==> config.mk <==
export PLATFORM = ihp-sg13g2
export DESIGN_NAME = otter_branch_predictor
export DESIGN_NICKNAME = d
export VERILOG_FILES = /design/src/rtl/otter_branch_predictor.sv
export SDC_FILE = /design/constraint.sdc
export NUM_CORES = 2
export LEC_CHECK = 0
export ABC_AREA = 1
export BUFFER_PORTS_ARGS = -buffer_cell sg13g2_buf_2
export CAP_MARGIN = 15
export CORE_MARGIN = 20
export CORE_UTILIZATION = 35
export DETAILED_ROUTE_END_ITERATION = 7
export HOLD_SLACK_MARGIN = 0.05
export MAX_ROUTING_LAYER = Metal4
export PLACE_DENSITY = 0.58
export SLEW_MARGIN = 15
export SYNTH_ARGS = -nofsm -noshare
export SYNTH_HDL_FRONTEND = slang
export SYNTH_SLANG_ARGS = --single-unit
==> constraint.sdc <==
create_clock -name CLK -period 26.1 [get_ports CLK]
set_clock_uncertainty 0.2 [all_clocks]
set_input_delay 5.22 -clock CLK [delete_from_list [all_inputs] [get_ports CLK]]
set_output_delay 5.22 -clock CLK [all_outputs]
set_load 0.01 [all_outputs]
==> src/rtl/otter_branch_predictor.sv <==
// ============================================================================
//  Module   : otter_branch_predictor
//  Purpose  : Direct-mapped branch target buffer with 2-bit saturating
//             direction counters for the pipelined OTTER core. Fetch gets a
//             same-cycle predicted next PC. Execute feeds back resolved
//             control-flow instructions to train the table, raise
//             mispredict flushes and supply the redirect PC.
//  Ports    : CLK, RESET (async, active-high), bp_flush (invalidate all)
//             if_pc -> if_pred_taken / if_pred_pc          (lookup)
//             ex_upd_* , ex_pred_* -> ex_mispredict / ex_redirect_pc
//             stat_branches / stat_mispredicts             (statistics)
//  Options  : OTTER_BP_STATS_EN builds the two saturating statistics
//             counters. Without it both stat ports read 0 and no counter
//             flops exist.
//  Revision : 1.0 - initial release
// ============================================================================
`default_nettype none

module otter_branch_predictor #(
    parameter int         ENTRIES  = 16,
    parameter logic [1:0] INIT_CTR = 2'b10
) (
    input  logic        CLK,
    input  logic        RESET,
    input  logic        bp_flush,
    input  logic [31:0] if_pc,
    output logic        if_pred_taken,
    output logic [31:0] if_pred_pc,
    input  logic        ex_upd_valid,
    input  logic [31:0] ex_upd_pc,
    input  logic        ex_upd_is_jump,
    input  logic        ex_upd_taken,
    input  logic [31:0] ex_upd_target,
    input  logic        ex_pred_taken,
    input  logic [31:0] ex_pred_pc,
    output logic        ex_mispredict,
    output logic [31:0] ex_redirect_pc,
    output logic [31:0] stat_branches,
    output logic [31:0] stat_mispredicts
);

    localparam int IDX_W = $clog2(ENTRIES);
    localparam int TAG_W = 30 - IDX_W;

    // BTB storage, read asynchronously
    logic             valid_q  [ENTRIES];
    logic [TAG_W-1:0] tag_q    [ENTRIES];
    logic [31:0]      target_q [ENTRIES];
    logic [1:0]       ctr_q    [ENTRIES];
    logic             jump_q   [ENTRIES];

    // ------------------------------------------------------------------
    // Fetch lookup
    // ------------------------------------------------------------------
    logic [IDX_W-1:0] w_if_idx;
    logic [TAG_W-1:0] w_if_tag;
    logic             w_if_hit;

    assign w_if_idx      = if_pc[IDX_W+1:2];
    assign w_if_tag      = if_pc[31:IDX_W+2];
    assign w_if_hit      = valid_q[w_if_idx] && (tag_q[w_if_idx] == w_if_tag);
    assign if_pred_taken = w_if_hit && (jump_q[w_if_idx] || ctr_q[w_if_idx][1]);
    assign if_pred_pc    = if_pred_taken ? target_q[w_if_idx] : (if_pc + 32'd4);

    // ------------------------------------------------------------------
    // Execute-stage resolution
    // ------------------------------------------------------------------
    assign ex_mispredict  = ex_upd_valid &&
                            ((ex_upd_taken != ex_pred_taken) ||
                             (ex_upd_taken && (ex_upd_target != ex_pred_pc)));
    assign ex_redirect_pc = ex_upd_taken ? ex_upd_target : (ex_upd_pc + 32'd4);

    // ------------------------------------------------------------------
    // Training: compute the new contents of the single indexed entry
    // ------------------------------------------------------------------
    logic [IDX_W-1:0] w_upd_idx;
    logic [TAG_W-1:0] w_upd_tag;
    logic             w_upd_hit;
    logic             upd_we_d;
    logic [31:0]      upd_target_d;
    logic [1:0]       upd_ctr_d;
    logic             upd_jump_d;

    assign w_upd_idx = ex_upd_pc[IDX_W+1:2];
    assign w_upd_tag = ex_upd_pc[31:IDX_W+2];
    assign w_upd_hit = valid_q[w_upd_idx] && (tag_q[w_upd_idx] == w_upd_tag);

    always_comb begin
        upd_we_d     = 1'b0;
        upd_target_d = target_q[w_upd_idx];
        upd_ctr_d    = ctr_q[w_upd_idx];
        upd_jump_d   = jump_q[w_upd_idx];
        if (ex_upd_valid) begin
            if (w_upd_hit) begin
                upd_we_d = 1'b1;
                if (ex_upd_is_jump) begin
                    upd_ctr_d    = 2'd3;
                    upd_target_d = ex_upd_target;
                end else if (ex_upd_taken) begin
                    upd_ctr_d    = (ctr_q[w_upd_idx] == 2'd3) ? 2'd3 : ctr_q[w_upd_idx] + 2'd1;
                    upd_target_d = ex_upd_target;
                end else begin
                    upd_ctr_d    = (ctr_q[w_upd_idx] == 2'd0) ? 2'd0 : ctr_q[w_upd_idx] - 2'd1;
                end
            end else if (ex_upd_taken) begin
                // Allocate over whatever occupies the slot
                upd_we_d     = 1'b1;
                upd_target_d = ex_upd_target;
                upd_jump_d   = ex_upd_is_jump;
                upd_ctr_d    = ex_upd_is_jump ? 2'd3 : INIT_CTR;
            end
        end
    end

    always_ff @(posedge CLK or posedge RESET) begin
        if (RESET) begin
            for (int i = 0; i < ENTRIES; i++) begin
                valid_q[i]  <= 1'b0;
                tag_q[i]    <= '0;
                target_q[i] <= '0;
                ctr_q[i]    <= 2'b01;
                jump_q[i]   <= 1'b0;
            end
        end else if (bp_flush) begin
            // Flush wins over a coincident update
            for (int i = 0; i < ENTRIES; i++) begin
                valid_q[i] <= 1'b0;
            end
        end else if (upd_we_d) begin
            valid_q[w_upd_idx]  <= 1'b1;
            tag_q[w_upd_idx]    <= w_upd_tag;
            target_q[w_upd_idx] <= upd_target_d;
            ctr_q[w_upd_idx]    <= upd_ctr_d;
            jump_q[w_upd_idx]   <= upd_jump_d;
        end
    end

    // ------------------------------------------------------------------
    // Statistics
    // ------------------------------------------------------------------
`ifdef OTTER_BP_STATS_EN
    logic [31:0] stat_br_q;
    logic [31:0] stat_mp_q;

    // Counters saturate and ignore bp_flush
    always_ff @(posedge CLK or posedge RESET) begin
        if (RESET) begin
            stat_br_q <= '0;
            stat_mp_q <= '0;
        end else begin
            if (ex_upd_valid && (stat_br_q != 32'hFFFF_FFFF)) begin
                stat_br_q <= stat_br_q + 32'd1;
            end
            if (ex_mispredict && (stat_mp_q != 32'hFFFF_FFFF)) begin
                stat_mp_q <= stat_mp_q + 32'd1;
            end
        end
    end

    assign stat_branches    = stat_br_q;
    assign stat_mispredicts = stat_mp_q;
`else
    assign stat_branches    = 32'd0;
    assign stat_mispredicts = 32'd0;
`endif

endmodule

`default_nettype wire

Yosys cells after proc, flatten, opt, wreduce, memory -nomap -nowiden --
Cells that the tools add are included.
Word-level totals: bits in writable memories 0, register bits after elaboration 992, bits of input ports 135, ROM bits 0, bits in latches 0, memories kept 0, logic and storage cells 171
Cells by class: reduce and logical (&&, ||, !) cells 11, shifts and indexed selects 0, $mul 0, add/subtract/negate cells 4, equality and inequality tests 5, $lt $le $gt $ge 3, muxes and demuxes 64, div/mod/pow operators 0, bitwise gates (word level) 4
Operators by type and width (number):
- $bwmux 512 | 1
- $bwmux 416 | 1
- $mux 32 | 11
- $bmux 32 s4 | 2
- $bmux 26 s4 | 2
- $mux 26 | 5
- $demux 32 s4 | 1
- $demux 26 s4 | 1
- $add 32x3->32 const B | 2
- $eq 26x26->1 | 2
- $bwmux 32 | 1
- $mux 16 | 2
- $ne 32x32->1 | 1
- $mux 2 | 12
- $bmux 1 s4 | 4
- $bmux 2 s4 | 2
- $bwmux 16 | 1
- $mux 1 | 16
- $or 16x16->16 | 1
- $ge 5x5->1 const B | 2
- $not 4->5 | 2
- $demux 2 s4 | 1
- $logic_and 1x1->1 | 6
- $lt 5x1->1 const B | 1
- other kinds (10) | 11

Logic depth before layout (Yosys ltp) --
word-level depth 11, gate-level depth with buffers 28

Least setup slack after synthesis --
No wires, ideal clock.
path kind input port to output port, start point in ex_upd_pc[4], end point out ex_redirect_pc[30], data arrival time 7.064 ns, path buffers 7, slack 13.616 ns, stages on the path 23, path through buf_2 nand2_1 buf_4 buf_4 nor2_2 nand4_1 buf_2 nor3_1 nand4_1 buf_2 nor3_2 nand4_1 buf_2 nor3_2 nand4_1 buf_2 nor2_2 nand2_1 nor2_1 nand2_1 nand2_1 nand3_1 o21ai_1
Between the ends: longest elaborated chain between the ends 2
Ends and longest elaborated chain:
- start: declaration | RTL line 30 | input logic [31:0] ex_upd_pc,
- $add 32x3->32 | RTL line 71 | assign ex_redirect_pc = ex_upd_taken ? ex_upd_target : (ex_upd_pc + 32'd4);
- $mux 32 | RTL line 71
- end: declaration | RTL line 37 | output logic [31:0] ex_redirect_pc,
Every way passes these cells.

Worst setup path after layout --
start point in if_pc[2], end point out if_pred_pc[7]
Between the ends: longest elaborated chain between the ends 8
Ends and longest elaborated chain:
- start: declaration | RTL line 26 | input logic [31:0] if_pc,
- $not 4->5 (not written as such) | RTL line 61, 62, 63
- $bmux 26 s4 | RTL line 61 | assign w_if_hit = valid_q[w_if_idx] && (tag_q[w_if_idx] == w_if_tag);
- $mux 26 (not written as such) (2 in series) | RTL line 61
- $eq 26x26->1 | RTL line 61
- $logic_and 1x1->1 | RTL line 61
- $logic_and 1x1->1 | RTL line 62 | assign if_pred_taken = w_if_hit && (jump_q[w_if_idx] || ctr_q[w_if_idx][1]);
- $mux 32 * | RTL line 63 | assign if_pred_pc = if_pred_taken ? target_q[w_if_idx] : (if_pc + 32'd4);
- end: declaration | RTL line 28 | output logic [31:0] if_pred_pc,
Mark *: on every way between the ends. The rest lies on a longest branch, timed or not. The select of a mux whose other input is x is not followed.

==> results.json <==
{
  "antenna_found_initial": 3,
  "power_frac_clock": 0.354,
  "finalPower_mw": 4.27,
  "timing.final.crit_share": 0.597,
  "initial_core_util": 0.352,
  "r2r_start": "tag_q[189]$_DFFE_PP0P_",
  "synth_area_leaders": "dfrbpq_1 48%, nand2_1 16%, a22oi_1 9.0%",
  "regToRegSetupSlack_ns": 20.67,
  "core_area_sq_um": 289000,
  "design_area_sq_um": 111000,
  "numCtsBuffers": 173,
  "die_y_um": 579,
  "swShare": 0.204,
  "final_util": 0.384,
  "setup-tns-final_ns": 0,
  "crit_arrival_ns": 10.15,
  "cts_sinks": 992,
  "max_freq_ghz": 0.0642,
  "max_stage_delay_ns": 0.97,
  "fillers": 18300,
  "critPathLaunchType": "input pin",
  "whs_path_depth": 2,
  "gr-total-overflow": 0,
  "grt_setup_unrepaired": "false",
  "vias": 58500,
  "cts_resized": 0,
  "dieArea_sq_um": 336000,
  "setup_viol": 0,
  "globalplace.congestion": 0.754,
  "yosysWarnings": 1,
  "avgSynthCellArea_sq_um": 14.5,
  "taps": 0,
  "synth_area_leader_cell": "dfrbpq_1",
  "layout_commonest_cell": "nand2_1",
  "fp-row-count": 142,
  "grtUsagemetal4": 0.0100,
  "clk_pin_slew_ns": 0.02,
  "crit_path_frequent_cell": "buf_1",
  "holdPathEnd": "ctr_q[22]$_DFFE_PP1P_",
  "cts-root-buf": "buf_16",
  "postSynthCellCount": 7025,
  "firstDrtPassIters": 5,
  "cap_violations": 0,
  "num_io_pins": 265,
  "use_metal3": 0.222,
  "hold_viol": 0,
  "grt_pass1_wl_mm": 489,
  "r2r_cells": 22,
  "ys_seq_elements": 992,
  "postCtsSetupRepairBufs": 0,
  "yosysTopAreaCellShare": 0.477,
  "p_leak_nw": 11600,
  "first_global_vias": 55200,
  "synth_cell_types": 33,
  "cp_cell_sequence": "buf_2, inv_1, nand2_1, inv_1, buf_1, buf_1, buf_1, buf_1, buf_1, buf_1, nand2_1, nand3_1, nand3_1, nand3_1, inv_1, nor4_1, nand4_1, nor4_1, nand2_1, o21ai_1, buf_2",
  "drt-total-wl_mm": 352,
  "hold_path_class": "flop to flop",
  "place_hpwl_mm": 272,
  "h-tree-depth": 5,
  "hold_buffers": 0,
  "reg2reg_to": "target_q[403]$_DFFE_PP0P_",
  "seqPwrFrac": 0.558,
  "drc": 0,
  "drv_fanout": 1,
  "status": "finished, violations left",
  "metal2_usage": 0.295,
  "final_cell_mix": "2,231 x nand2_1, 1,001 x buf_1, 992 x dfrbpq_1, 841 x a22oi_1, 738 x a21oi_1",
  "worstPathMaxFanout": 8,
  "required_ns": 20.68,
  "drt-initial-drc-count": 5740,
  "relSlewSlack": 0.513,
  "clk_latency_ns": 0.43,
  "max_slew.worst_pin.slew_ns": 1.22,
  "grt_max_degree": 17,
  "min_period_ns": 15.57,
  "area_delta_synth_final_pct": 9.16,
  "fin_nets": 7834,
  "wl_per_cell_um": 45.7,
  "final_layout_size_suffix_gt1_frac": 0.0526,
  "vias_per_cell": 7.59,
  "p_int_mw": 3.39,
  "busiest_layer": "Metal2",
  "dieWidth_um": 579,
  "holdWs_ns": 0.0912,
  "ant_nets": 0,
  "min_from": "ctr_q[22]$_DFFE_PP1P_",
  "grt_usage": 0.179,
  "comb_power_share": 0.088,
  "port_buffers": 200,
  "ys_seq_area_frac": 0.477,
  "cts_tree": "done",
  "power.switching_mw": 0.870,
  "power.density_nw_per_um2": 38.4,
  "violations": "fanout limit",
  "synth_area_sq_um": 102000,
  "path_class": "input pin to primary output",
  "end_kind": "primary output",
  "postPlaceCellArea_sq_um": 103000,
  "report.final.slew_viol_count": 0,
  "cp_slowest_cell": "nand2_1",
  "ir_drop_uv": 1880,
  "cts_max_path_buffers": 4
}
-- registers in the layout, indices dropped and copies added, names as in the netlist --
signal	cells
target_q	512
tag_q	416
ctr_q	32
jump_q	16
valid_q	16
-- metal layers --
metal   up-vias  routed length [um]
Metal5        -                   0
Metal4        0               30800
Metal3     3724              167000
Metal2    28700              155000
Metal1    26000                   -
-- Yosys cell counts --
master,instances
or3_1,1
inv_2,12
nor2_2,2
dfrbpq_1,992
a22oi_1,841
nor2b_1,31
buf_1,345
nor3_1,33
a21oi_1,738
nor4_1,23
a21o_1,28
or2_1,5
and3_1,7
xnor2_1,21
buf_4,190
buf_8,62
nand3b_1,11
nor2b_2,1
and2_1,26
nand2_1,2231
nor2_1,448
nand2b_1,23
nand2_2,3
buf_2,168
nor3_2,10
o21ai_1,188
a221oi_1,96
or4_1,34
xor2_1,13
nand3_1,183
nand4_1,61
inv_1,197
tielo,1
-- worst max-delay path by stage --
stage	start	end	slack, ns	depth (start not counted)
finish	if_pc[2]	if_pred_pc[7]	10.53	21
global route	if_pc[2]	if_pred_pc[7]	10.43	21
global placement	if_pc[2]	if_pred_pc[7]	10.81	21
CTS	if_pc[2]	if_pred_pc[7]	10.72	21
detailed placement	if_pc[2]	if_pred_pc[7]	10.73	21
floorplan	RESET	ctr_q[0]$_DFFE_PP1P_	3.86	1
-- cell families (layout without fill, tap and decap cells) --
group	Yosys count	in the layout	synth area share
other	1	66	0.0000713
AOI/OAI and AO/OA	1891	1891	0.189
buffers and inverters	974	1587	0.0924
and+or+nand+nor	3133	3133	0.236
xor gates and xnor gates	34	34	0.00485
DFF	992	992	0.477
-- area by class of cell --
class	count	area (sq um)	share of cell area
antenna	2	10.9	0.0000979
multi-input combinational	5058	43900	0.394
tie	64	464	0.00418
clock buffer	177	8030	0.0722
sequential	992	48600	0.437
timing repair buffer	1201	9080	0.0817
inverter	209	1160	0.0104
-- metrics by stage --
step / worst slack, ns / std cells
6_report: 10.53 / 7703
4_1_cts: 10.72 / 7701
2_1_floorplan: 3.86 / 7088
3_5_place_dp: 10.73 / 7524
5_1_grt: 10.43 / 7703
3_3_place_gp: 10.81 / 7524
-- power by group through the flow --
stage               sequential [mW]  combinational [mW]  clock, mW
floorplan                      2.47               0.240          0
CTS                            2.38               0.365       1.49
global route                   2.39               0.409       1.55
global placement               2.39               0.356          0
finish                         2.38               0.376       1.51
detailed placement             2.39               0.363          0
-- critical path, delay by kind of cell --
family / cells / cell delay (ns)
and+or+nand+nor: 9 / 2.07
buffers and inverters: 11 / 2.17
AOI/OAI and AO/OA: 1 / 0.70
Note: power is estimated with default switching activity, not from simulation.
